<file path="config.mk">
export PLATFORM = ihp-sg13g2
export DESIGN_NAME = riscv_rsb
export DESIGN_NICKNAME = d
export VERILOG_FILES = /design/src/rtl/riscv_rsb.sv
export SDC_FILE = /design/constraint.sdc
export NUM_CORES = 1
export LEC_CHECK = 0
export ABC_AREA = 1
export BUFFER_PORTS_ARGS = -buffer_cell sg13g2_buf_2
export CAP_MARGIN = 25
export CORE_ASPECT_RATIO = 0.75
export CORE_MARGIN = 20
export CORE_UTILIZATION = 58
export CTS_CLUSTER_DIAMETER = 60
export DETAILED_ROUTE_END_ITERATION = 7
export PLACE_DENSITY = 0.9
export SETUP_SLACK_MARGIN = 0.15
export SLEW_MARGIN = 10
export SYNTH_ARGS = -nofsm -noshare
export SYNTH_HDL_FRONTEND = slang
export SYNTH_SLANG_ARGS = --single-unit
</file>
<file path="constraint.sdc">
create_clock -name clk_i -period 2.25 [get_ports clk_i]
set_input_delay 0.1125 -clock clk_i [delete_from_list [all_inputs] [get_ports clk_i]]
set_output_delay 0.1125 -clock clk_i [all_outputs]
set_load 0.01 [all_outputs]
</file>
<file path="src/rtl/riscv_rsb.sv">
// Return stack buffer: predicts return addresses by decoding calls/returns at fetch.
// Circular buffer that overwrites its oldest entry on overflow; outputs come straight from registered state.
module riscv_rsb #(
    parameter int XLEN      = 32,
    parameter int RSB_DEPTH = 4,
    parameter int HAS_RVC   = 0
) (
    input  logic            clk_i,
    input  logic            rst_i,
    input  logic            stall_i,
    input  logic            flush_i,
    input  logic            if_valid_i,
    input  logic [XLEN-1:0] if_pc_i,
    input  logic [31:0]     if_insn_i,
    output logic [XLEN-1:0] rsb_pc_o,
    output logic            rsb_valid_o
);

    localparam int PW = (RSB_DEPTH > 1) ? $clog2(RSB_DEPTH) : 1;
    localparam int CW = $clog2(RSB_DEPTH + 1);

    logic [XLEN-1:0] entries [RSB_DEPTH];
    logic [PW-1:0]   ptr;
    logic [CW-1:0]   count;

    logic            do_push;
    logic            do_pop;
    logic            fire;
    logic            is_16;
    logic [XLEN-1:0] ret_addr;
    logic [PW-1:0]   ptr_inc;
    logic [PW-1:0]   ptr_dec;
    logic            unused_insn;

    function automatic logic is_link(input logic [4:0] r);
        return (r == 5'd1) || (r == 5'd5);
    endfunction

    assign unused_insn = ^if_insn_i[31:20];

    assign is_16    = (if_insn_i[1:0] != 2'b11);
    assign ret_addr = if_pc_i + (is_16 ? XLEN'(2) : XLEN'(4));
    assign fire     = if_valid_i & ~stall_i & ~flush_i;

    assign ptr_inc = (ptr == PW'(RSB_DEPTH - 1)) ? '0 : ptr + PW'(1);
    assign ptr_dec = (ptr == '0) ? PW'(RSB_DEPTH - 1) : ptr - PW'(1);

    always_comb begin
        do_push = 1'b0;
        do_pop  = 1'b0;
        if (!is_16) begin
            if (if_insn_i[6:0] == 7'b1101111) begin
                do_push = is_link(if_insn_i[11:7]);
            end else if (if_insn_i[6:0] == 7'b1100111) begin
                case ({is_link(if_insn_i[11:7]), is_link(if_insn_i[19:15])})
                    2'b10: do_push = 1'b1;
                    2'b01: do_pop  = 1'b1;
                    2'b11: begin
                        // Same link register on both sides is a call, not a coroutine swap.
                        do_push = 1'b1;
                        do_pop  = (if_insn_i[11:7] != if_insn_i[19:15]);
                    end
                    default: ;
                endcase
            end
        end else if (HAS_RVC != 0) begin
            if ((XLEN == 32) && (if_insn_i[15:13] == 3'b001) && (if_insn_i[1:0] == 2'b01)) begin
                do_push = 1'b1;
            end else if ((if_insn_i[15:13] == 3'b100) && (if_insn_i[6:2] == 5'd0) &&
                         (if_insn_i[11:7] != 5'd0) && (if_insn_i[1:0] == 2'b10)) begin
                if (if_insn_i[12]) begin
                    do_push = 1'b1;
                    do_pop  = is_link(if_insn_i[11:7]);
                end else begin
                    do_pop  = is_link(if_insn_i[11:7]);
                end
            end
        end
    end

    always_ff @(posedge clk_i) begin
        if (rst_i) begin
            ptr   <= '0;
            count <= '0;
            for (int i = 0; i < RSB_DEPTH; i++) begin
                entries[i] <= '0;
            end
        end else if (fire) begin
            if (do_push && do_pop && (count != '0)) begin
                entries[ptr] <= ret_addr;
            end else if (do_push) begin
                // When full, advancing the pointer lands on the oldest entry.
                ptr              <= ptr_inc;
                entries[ptr_inc] <= ret_addr;
                if (count != CW'(RSB_DEPTH)) begin
                    count <= count + CW'(1);
                end
            end else if (do_pop && (count != '0)) begin
                ptr   <= ptr_dec;
                count <= count - CW'(1);
            end
        end
    end

    assign rsb_valid_o = (count != '0);
    assign rsb_pc_o    = (count != '0) ? entries[ptr] : '0;

endmodule

</file>
==> results of run 1 <==
-- timing repair --
item                                    CTS  global route
hold buffers                              1             1
setup buffers                             0             1
endpoints found under the setup margin   11           101
pin swaps                                 0             1
gates resized for setup                   3            14
hold endpoints to repair                  3             4
-- critical path, cell delays in order, from the launching register on --
cell	delay, ns
dfrbpq_1	0.21
nor2_1	0.10
inv_1	0.06
nor2_1	0.09
inv_1	0.06
nand3_1	0.05
nor3_2	0.05
inv_1	0.06
nor2_1	0.05
inv_1	0.06
nor2_1	0.05
a21oi_2	0.12
nand2_1	0.11
a21oi_2	0.18
buf_1	0.20
buf_1	0.21
nor2_1	0.08
a21oi_1	0.07
-- cell usage after synthesis (3+ instances only) --
cell type / number / share of area [%]
a21o_1: 10 / 0.99
a21oi_1: 83 / 5.9
and2_1: 5 / 0.35
and3_1: 3 / 0.30
buf_1: 54 / 3.0
dfrbpq_1: 135 / 51
inv_1: 86 / 3.6
nand2_1: 142 / 8.0
nand2_2: 3 / 0.25
nand2b_1: 71 / 5.0
nand3_1: 54 / 3.8
nand4_1: 3 / 0.25
nor2_1: 47 / 2.7
nor2b_1: 5 / 0.35
nor3_1: 13 / 0.92
nor3_2: 4 / 0.51
nor4_1: 3 / 0.25
o21ai_1: 158 / 11
xnor2_1: 3 / 0.34
-- state kept, by name, indices dropped and copies added, names as in the netlist, named ones only --
signal and flops:
entries 128, count 3, ptr 2
-- through the flow --
step	instance area, µm²	std cells	total power [W]
finish	16530	1205	0.006431
global route	16530	1205	0.006570
CTS	16480	1203	0.006420
detailed placement	14910	1146	0.003427
global placement	14910	1146	0.003423
floorplan	13830	1026	0.003363
-- layout make-up --
type / instances / area [µm²] / area share (%)
sequential: 135 / 6613 / 40.00
multi-input combinational: 613 / 5371 / 32.48
timing repair buffer: 178 / 1539 / 9.305
clock buffer: 49 / 1504 / 9.097
tie: 135 / 979.8 / 5.926
inverter: 88 / 489.9 / 2.963
clock inverter: 7 / 38.10 / 0.2304
-- power groups by stage --
stage	Clock (W)	Combinational (W)	Sequential, W
after floorplan	0	0.0000719	0.00329
after global placement	0	0.000131	0.00329
after detailed placement	0	0.000133	0.00329
after CTS	0.00301	0.000138	0.00327
after global routing	0.00314	0.000166	0.00327
final	0.00301	0.000150	0.00327
-- layout by cell type, fill, tap and decap left out, drive strengths merged --
cell	instances
and3	3
nor2b	5
tiehi	135
a21oi	83
nor2	48
nand3	54
a22oi	1
nand2b	72
xnor2	3
nand4	3
nand2	145
xor2	1
a21o	10
dlygate4sd3	2
and2	5
inv	95
buf	225
dfrbpq	135
nor4	3
nand3b	2
o21ai	158
nor3	17
-- layer usage --
metal | wire [µm] | track usage [%]
Metal3 | 12730 | 17.43
Metal5 | 100 | 0
Metal4 | 1847 | 0.7121
Metal2 | 15100 | 27.12
-- logic make-up (layout without fill, tap and decap cells) --
logic type,after synthesis,after routing
xor gates and xnor gates,4,4
AOI/OAI and AO/OA,252,252
buffers and inverters,143,322
DFF,135,135
and+or+nand+nor,357,357
other,1,135
-- worst min-delay path by stage --
stage / end / from
after global placement: entries[0][4] / entries[0][4]
after CTS: entries[0][0] / if_pc_i[0]
after detailed placement: entries[0][7] / entries[0][7]
after global routing: entries[1][31] / if_pc_i[31]
after floorplan: entries[1][0] / if_pc_i[0]
final: entries[1][31] / if_pc_i[31]
==> flow_metrics.py, run 1 <==
metrics = {
    "synthesis": {
        "ys_types": 27,
        "synth_seq_cells": 135,
        "synth_area_um2": 12860,
        "synth_compound_area_share_pct": 18.08,
        "synthMuxAreaShare_pct": 0,
        "postSynthAreaPerCell_um2": 14.42,
        "seq_area_frac_synth_pct": 51.43,
        "yosysWarnings": 1,
        "synthCells": 892,
        "synth_ff_type": "dfrbpq_1",
        "synth_comb_area_leader": "simple AND/OR/NAND/NOR gates",
        "synth-simple-area-share_pct": 23.07,
        "synth_xor_area_share_pct": 0.4515,
    },
    "setup_path": {
        "r2r_slack_ns": 0.30,
        "crit_fanout": 8,
        "r2r-end": "entries[3][29]",
        "startpoint": "count[0]",
        "cp-endpoint": "entries[3][29]",
        "cp-start-kind": "flip-flop",
        "crit_path_end_kind": "flip-flop",
        "critPathRequiredTime_ns": 2.50,
        "worst-r2r-cell-count": 17,
        "critPathArrivalTime_ns": 2.19,
        "crit_type": "reg2reg",
        "reg2reg_from": "count[0]",
    },
    "routing": {
        "drc": 0,
        "firstDrtPassIters": 4,
        "vias": 7015,
        "drt_wl_total_um": 29780,
        "drtIter0Drc": 444,
        "viasPerCell": 5.822,
        "detail-route-antenna-nets": 0,
        "routedWlPerCell_um": 24.71,
    },
    "power_and_ir_drop": {
        "p_sw_w": 0.001002,
        "p_comb_share_pct": 2.3,
        "p_int_w": 0.005428,
        "switching_share_pct": 15.59,
        "sequentialPowerShare_pct": 50.8,
        "power.density_nw_per_um2": 388.9,
        "cellLeakagePower_nw": 422.7,
        "pwr-share-clk_pct": 46.9,
        "vdd_drop_max_mv": 5.569,
    },
    "finish": {
        "fillers": 860,
        "antennaDiodeCount": 0,
        "final_util_pct": 77.35,
        "final_nets": 1269,
        "drive_gt1_share_pct": 14.44,
        "area.growth.synth_to_final_pct": 28.59,
    },
    "min_path": {
        "holdPathStages": 5,
        "holdCritPathClass": "in2reg",
    },
    "run_status": {
        "status": "complete, but fails checks",
        "violations": "max-fanout violations",
    },
    "floorplanning": {
        "die_w_um": 211.9,
        "die_area_um2": 35810,
        "die_h_um": 169.0,
        "taps": 0,
        "io_pins": 102,
        "rows": 33,
        "core-area_um2": 21380,
        "initial_core_util_pct": 60.16,
    },
    "placed_design": {
        "post-dp-hpwl_um": 20900,
        "port-buffer-count": 86,
        "gp_congestion": 0.5759,
        "dp_slack_ns": 0.09460,
    },
    "timing": {
        "fmax_ghz": 0.5140,
        "finalHoldViolCount": 0,
        "period_share_pct": 86.46,
        "worst_slack_ns": 0.3046,
        "skew_ns": 0.01482,
        "hold_slack_ns": 0.05537,
        "worst_pin_slew_ns": 0.3429,
        "rsz0062_at_grt": "true",
        "timing.setup.tns_ns": 0,
        "relSlewSlack_pct": 86.33,
        "final_max_slew_viol_count": 0,
        "period_needed_ns": 1.945,
        "drv_fanout": 1,
        "setup_viol": 0,
    },
    "global_routing": {
        "grtUsageTotal_pct": 11.01,
        "grt_first_pass_wirelength_um": 45910,
        "overflow": 0,
        "grt_max_degree": 17,
        "grt_pass1_vias": 6954,
        "antenna_found_initial": 0,
    },
    "clock_tree": {
        "cts_tree": "done",
        "cts_num_sinks": 135,
        "path_clk_slew_ns": 0.02,
        "cts.htree.levels": 5,
        "root_buffer": "buf_8",
        "clk_path_buf_depth": 3,
        "clock_latency_ns": 0.37,
        "cts-buffers-inserted": 49,
    },
    "run": {
        "max_cap_violations": 0,
    },
}
Note: power is estimated with default switching activity, not from simulation.
==> run 2: changes to the inputs <==
--- a/config.mk
+++ b/config.mk
@@ -8,11 +8,11 @@
 export ABC_AREA = 1
 export BUFFER_PORTS_ARGS = -buffer_cell sg13g2_buf_2
 export CAP_MARGIN = 25
-export CORE_ASPECT_RATIO = 0.75
 export CORE_MARGIN = 20
 export CORE_UTILIZATION = 58
 export CTS_CLUSTER_DIAMETER = 60
 export DETAILED_ROUTE_END_ITERATION = 7
+export HOLD_SLACK_MARGIN = 0.03
 export PLACE_DENSITY = 0.9
 export SETUP_SLACK_MARGIN = 0.15
 export SLEW_MARGIN = 10
==> run 2 against run 1 <==
Net effect: the run still ends with max-fanout violations unresolved; clock skew decreased by 0.0092 ns; largest power group unchanged; highest routed layer is now Metal4; cell area fell by 0.28%; clock power barely moved; register-to-register slack about the same.
==> flow_metrics.py, run 2 (synthesized netlist as in run 1, its figures left out) <==
metrics = {
    "floorplanning": {
        "taps": 0,
        "rows": 38,
        "initial_core_util_pct": 60.36,
        "die_w_um": 188.9,
        "io_pins": 102,
        "die_area_um2": 35680,
        "die_h_um": 188.9,
        "core-area_um2": 21300,
    },
    "setup_path": {
        "crit_type": "reg2reg",
        "cp-start-kind": "flip-flop",
        "crit_path_end_kind": "flip-flop",
        "worst-r2r-cell-count": 18,
        "crit_top_cell": "nor2_1",
        "crit_chain": "nor2_1 -> inv_1 -> nor2_1 -> inv_1 -> nand3_1 -> nor3_2 -> inv_1 -> nor2_1 -> inv_1 -> nor2_1 -> a21oi_2 -> nand2_1 -> a21oi_1 -> buf_2 -> buf_1 -> buf_1 -> nor2_1 -> a21oi_1",
        "crit_fanout": 7,
        "r2r_slack_ns": 0.31,
        "critPathArrivalTime_ns": 2.17,
        "critPathRequiredTime_ns": 2.49,
        "r2r-end": "entries[3][28]",
        "max_stage_delay_ns": 0.21,
        "reg2reg_from": "count[0]",
        "path_buf_inv": 7,
        "path_delay_family": "buffers and inverters",
        "cp_slowest_cell": "dfrbpq_1",
    },
    "routing": {
        "metal3_wirelength_um": 12580,
        "drt-metal2-wl_um": 15400,
        "vias": 7146,
        "viasPerCell": 5.935,
        "detail-route-antenna-nets": 0,
        "routedWlPerCell_um": 25.01,
        "metal4_wirelength_um": 2140,
        "drtIter0Drc": 572,
        "drc": 0,
        "firstDrtPassIters": 4,
        "drt_wl_total_um": 30120,
    },
    "finish": {
        "antennaDiodeCount": 0,
        "final_nets": 1268,
        "area.growth.synth_to_final_pct": 28.22,
        "layout_common_cells": "o21ai_1 (158), nand2_1 (142), dfrbpq_1 (135), tiehi (135), buf_2 (96)",
        "top_register": "entries",
        "drive_gt1_share_pct": 13.62,
        "largestRegisters": "entries x128, count x3, ptr x2",
        "final_common_cell": "o21ai_1",
        "final_area_um2": 16490,
        "largest_reg_flops": 128,
    },
    "placed_design": {
        "gp_congestion": 0.5650,
        "place_area_um2": 14880,
        "port-buffer-count": 86,
        "post-dp-hpwl_um": 20670,
    },
    "clock_tree": {
        "clock_latency_ns": 0.37,
        "cts_num_sinks": 135,
        "cts.htree.levels": 5,
        "clk_path_buf_depth": 3,
        "cts-buffers-inserted": 49,
        "path_clk_slew_ns": 0.03,
        "root_buffer": "buf_8",
        "cts_tree": "done",
    },
    "global_routing": {
        "antenna_found_initial": 0,
        "grt_max_degree": 17,
        "overflow": 0,
        "grtUsageTotal_pct": 11.30,
        "grt_first_pass_wirelength_um": 47050,
        "grt_pass1_vias": 7062,
    },
    "power_and_ir_drop": {
        "p_comb_share_pct": 2.4,
        "sequentialPowerShare_pct": 50.8,
        "switching_share_pct": 15.60,
        "pwr-share-clk_pct": 46.8,
        "p_int_w": 0.005425,
        "power.density_nw_per_um2": 389.9,
        "vdd_drop_max_mv": 28.71,
        "p_sw_w": 0.001003,
        "cellLeakagePower_nw": 422.8,
    },
    "timing": {
        "finalHoldViolCount": 0,
        "setup_viol": 0,
        "drv_fanout": 1,
        "relSlewSlack_pct": 87.08,
        "final_max_slew_viol_count": 0,
        "fmax_ghz": 0.5160,
        "period_share_pct": 86.13,
        "worst_pin_slew_ns": 0.3240,
        "timing.setup.tns_ns": 0,
        "rsz0062_at_grt": "false",
        "hold_slack_ns": 0.05414,
        "skew_ns": 0.005607,
        "period_needed_ns": 1.938,
    },
    "run": {
        "max_cap_violations": 0,
    },
    "run_status": {
        "status": "complete, but fails checks",
        "violations": "max-fanout violations",
    },
    "min_path": {
        "min_to": "ptr[1]",
        "holdPathStages": 6,
        "hold_path_startpoint": "stall_i",
        "holdCritPathClass": "in2reg",
    },
}
run 2: how the worst max path moves through the flow:
stage	endpoint	cells past startpoint	slack, ns	start
2_1_floorplan	entries[0][30]	14	0.29	if_insn_i[0]
3_3_place_gp	entries[0][30]	15	0.11	if_insn_i[0]
3_5_place_dp	entries[1][30]	15	0.06	if_insn_i[0]
4_1_cts	entries[3][28]	15	0.18	count[0]
5_1_grt	entries[0][11]	15	0.15	count[0]
6_report	entries[3][28]	18	0.31	count[0]
run 2: worst min-delay path, stage by stage:
cell and delay [ns]:
buf_2 0.05, nor3_1 0.06, o21ai_1 0.04, a21oi_1 0.03, a21oi_1 0.04, nor2_1 0.04
run 2: per-stage QoR:
stage | power [W] | std cells | utilization [%] | setup WS (ns)
final | 0.006428 | 1204 | 77.39 | 0.3120
after global placement | 0.003425 | 1146 | 69.86 | 0.1107
after CTS | 0.006418 | 1204 | 77.25 | 0.1803
after detailed placement | 0.003430 | 1146 | 69.86 | 0.06422
after global routing | 0.006571 | 1204 | 77.39 | 0.1517
after floorplan | 0.003363 | 1026 | - | 0.2880
run 2: layer usage:
metal   vias to the layer above  part of all wire, %  GRT usage, %
Metal5                        -                    0             0
Metal4                        0                  7.1        0.7583
Metal3                      347                   42         17.07
Metal2                     3279                   51         28.82
Metal1                     3520                    -             -
run 2: repair_timing:
| item | 4_1_cts | 5_1_grt |
|---|---|---|
| hold buffers | 2 | 0 |
| hold endpoints to repair | 7 | 0 |
| endpoints found under the setup margin | 0 | 94 |
| setup buffers | 0 | 0 |
| gates resized for setup | 0 | 9 |
run 2: cell type report:
cell class / instances / area (µm²)
Sequential cell: 135 / 6613
Clock buffer: 49 / 1504
Clock inverter: 7 / 38.10
Fill cell: 845 / 4817
Inverter: 88 / 484.4
Timing Repair Buffer: 177 / 1499
Tie cell: 135 / 979.8
Multi-Input combinational cell: 613 / 5369
run 2: power by group through the flow:
stage               sequential, W  clock [W]  combinational, W
floorplan                 0.00329          0         0.0000719
global placement          0.00329          0          0.000132
detailed placement        0.00329          0          0.000137
CTS                       0.00327    0.00301          0.000142
global route              0.00327    0.00314          0.000167
finish                    0.00327    0.00301          0.000152
==> run 3: changes to the inputs <==
--- a/config.mk
+++ b/config.mk
@@ -8,8 +8,10 @@
 export ABC_AREA = 1
 export BUFFER_PORTS_ARGS = -buffer_cell sg13g2_buf_2
 export CAP_MARGIN = 25
+export CELL_PAD_IN_SITES_DETAIL_PLACEMENT = 1
+export CELL_PAD_IN_SITES_GLOBAL_PLACEMENT = 2
 export CORE_MARGIN = 20
-export CORE_UTILIZATION = 58
+export CORE_UTILIZATION = 37
 export CTS_CLUSTER_DIAMETER = 60
 export DETAILED_ROUTE_END_ITERATION = 7
 export HOLD_SLACK_MARGIN = 0.03
==> constraint.sdc (replaced) <==
create_clock -name clk_i -period 2.25 [get_ports clk_i]
set_input_delay 0.45 -clock clk_i [delete_from_list [all_inputs] [get_ports clk_i]]
set_output_delay 0.45 -clock clk_i [all_outputs]
set_load 0.01 [all_outputs]
==> run 3 against run 2 <==
Net effect: the run still ends with max-fanout violations unresolved; global-route usage is 3.3 points lower; non-clock buffer count is 30 higher; hold slack better by 0.23 ns; critical path depth is 12 lower; clock skew is 0.0019 ns higher; die area is 44% higher.
==> flow_metrics.py, run 3 (synthesized netlist as in run 1, its figures left out) <==
metrics = {
    "run_status": {
        "status": "complete, but fails checks",
        "violations": "max-fanout violations",
    },
    "timing": {
        "fmax_ghz": 0.5078,
        "finalHoldViolCount": 0,
        "worst_pin_slew_ns": 0.3037,
        "rsz0062_at_grt": "true",
        "period_needed_ns": 1.969,
        "final_max_slew_viol_count": 0,
        "timing.setup.tns_ns": 0,
        "setup_viol": 0,
        "relSlewSlack_pct": 87.89,
        "period_share_pct": 87.53,
        "drv_fanout": 1,
        "skew_ns": 0.007460,
    },
    "setup_path": {
        "critPathArrivalTime_ns": 1.52,
        "cp-start-kind": "flip-flop",
        "critPathRequiredTime_ns": 1.80,
        "crit_path_end_kind": "primary output",
        "r2r-end": "entries[3][15]",
        "r2r_slack_ns": 0.39,
        "crit_fanout": 8,
        "crit_type": "reg2out",
        "reg2reg_from": "count[0]",
        "worst-r2r-cell-count": 17,
    },
    "clock_tree": {
        "path_clk_slew_ns": 0.03,
        "cts.htree.levels": 5,
        "clock_latency_ns": 0.37,
        "clk_path_buf_depth": 3,
        "cts_tree": "done",
        "cts-buffers-inserted": 49,
        "root_buffer": "buf_8",
        "cts_num_sinks": 135,
    },
    "finish": {
        "final_common_cell": "o21ai_1",
        "final_nets": 1298,
        "fillers": 2404,
        "antennaDiodeCount": 0,
        "final_util_pct": 50.17,
        "largest_reg_flops": 128,
        "largestRegisters": "entries x128, count x3, ptr x2",
        "final_area_um2": 16950,
        "layout_common_cells": "o21ai_1 (158), nand2_1 (140), tiehi (135)",
        "drive_gt1_share_pct": 16.13,
        "top_register": "entries",
        "area.growth.synth_to_final_pct": 31.83,
    },
    "floorplanning": {
        "io_pins": 102,
        "die_w_um": 226.4,
        "die_area_um2": 51270,
        "die_h_um": 226.4,
        "rows": 48,
        "initial_core_util_pct": 38.05,
        "core-area_um2": 33790,
        "taps": 0,
    },
    "min_path": {
        "holdPathStages": 2,
        "hold_path_startpoint": "entries[1][30]",
        "holdCritPathClass": "reg2reg",
        "min_to": "entries[1][30]",
    },
    "routing": {
        "drtIter0Drc": 238,
        "drt_wl_total_um": 30930,
        "drc": 0,
        "viasPerCell": 5.348,
        "firstDrtPassIters": 4,
        "detail-route-antenna-nets": 0,
        "vias": 6600,
        "routedWlPerCell_um": 25.06,
    },
    "power_and_ir_drop": {
        "cellLeakagePower_nw": 1019,
        "vdd_drop_max_mv": 6.846,
        "power.density_nw_per_um2": 380.8,
    },
    "run": {
        "max_cap_violations": 0,
    },
    "placed_design": {
        "port-buffer-count": 86,
        "post-dp-hpwl_um": 23450,
        "place_area_um2": 15230,
        "gp_congestion": 0.5208,
    },
    "global_routing": {
        "grt_pass1_vias": 7161,
        "antenna_found_initial": 0,
        "overflow": 0,
        "grtUsageTotal_pct": 8.048,
        "grt_max_degree": 17,
        "grt_first_pass_wirelength_um": 47730,
    },
}
## run 3: cell types whose count changed in the layout (fill, tap and decap cells not counted), moves of 2 or more
| cell | change |
|---|---|
| dlygate4sd3_1 | -2 |
| buf_1 | +2 |
| nand2_2 | +2 |
| inv_1 | -3 |
| inv_2 | +2 |
| buf_4 | +11 |
| nand2_1 | -2 |
| buf_8 | +7 |
| buf_2 | +11 |
## run 3: final cells by class
| cell class | count | area [µm²] | area share, % |
|---|---|---|---|
| Multi-Input combinational cell | 613 | 5371 | 31.68 |
| Clock buffer | 49 | 1504 | 8.873 |
| Clock inverter | 7 | 38.10 | 0.2248 |
| Timing Repair Buffer | 207 | 1950 | 11.51 |
| Tie cell | 135 | 979.8 | 5.780 |
| Sequential cell | 135 | 6615 | 39.02 |
| Inverter | 88 | 493.5 | 2.911 |
## run 3: what timing repair did
action	4_1_cts	5_1_grt
cloned	0	0
setup buffers	0	3
hold buffers	0	0
endpoints found under the setup margin	25	115
gates resized for setup	7	26
## run 3: critical path: stages (launching register included)
cell	delay, ns
dfrbpq_1	0.29
buf_1	0.25
buf_1	0.24
nand2b_1	0.09
nand3_1	0.06
a21oi_1	0.09
buf_2	0.11
## run 3: metrics by stage
| stage | worst slack (ns) | power [W] | cells | hold WS, ns |
|---|---|---|---|---|
| 2_1_floorplan | -0.04948 | 0.003363 | 1026 | 0.2657 |
| 3_3_place_gp | -0.1606 | 0.003439 | 1175 | 0.2742 |
| 3_5_place_dp | -0.2065 | 0.003442 | 1175 | 0.2797 |
| 4_1_cts | 0.1545 | 0.006462 | 1231 | 0.2680 |
| 5_1_grt | 0.07548 | 0.006620 | 1234 | 0.2751 |
| 6_report | 0.2806 | 0.006455 | 1234 | 0.2869 |
## run 3: routing by layer
metal | vias up | GRT usage [%] | wire [µm]
Metal5 | - | 0 | 0
Metal4 | 0 | 0 | 292
Metal3 | 52 | 12.91 | 13390
Metal2 | 2969 | 20.05 | 17240
Metal1 | 3579 | - | -
## run 3: worst max path at each step
stage                 startpoint              to  slack, ns  cells past startpoint
global placement    if_insn_i[0]  entries[2][28]      -0.16                     18
floorplan           if_insn_i[0]  entries[0][30]      -0.05                     14
finish                 flip-flop    rsb_pc_o[22]       0.28                      6
global route        if_insn_i[0]  entries[0][30]       0.08                     19
detailed placement  if_insn_i[0]  entries[1][28]      -0.21                     18
CTS                    flip-flop    rsb_pc_o[24]       0.15                      7
## run 3: power by group
group	switching, W	internal, W
clock	0.000912	0.00212
combinational	0.0000992	0.0000604
sequential	0.00000395	0.00326
total	0.00102	0.00544
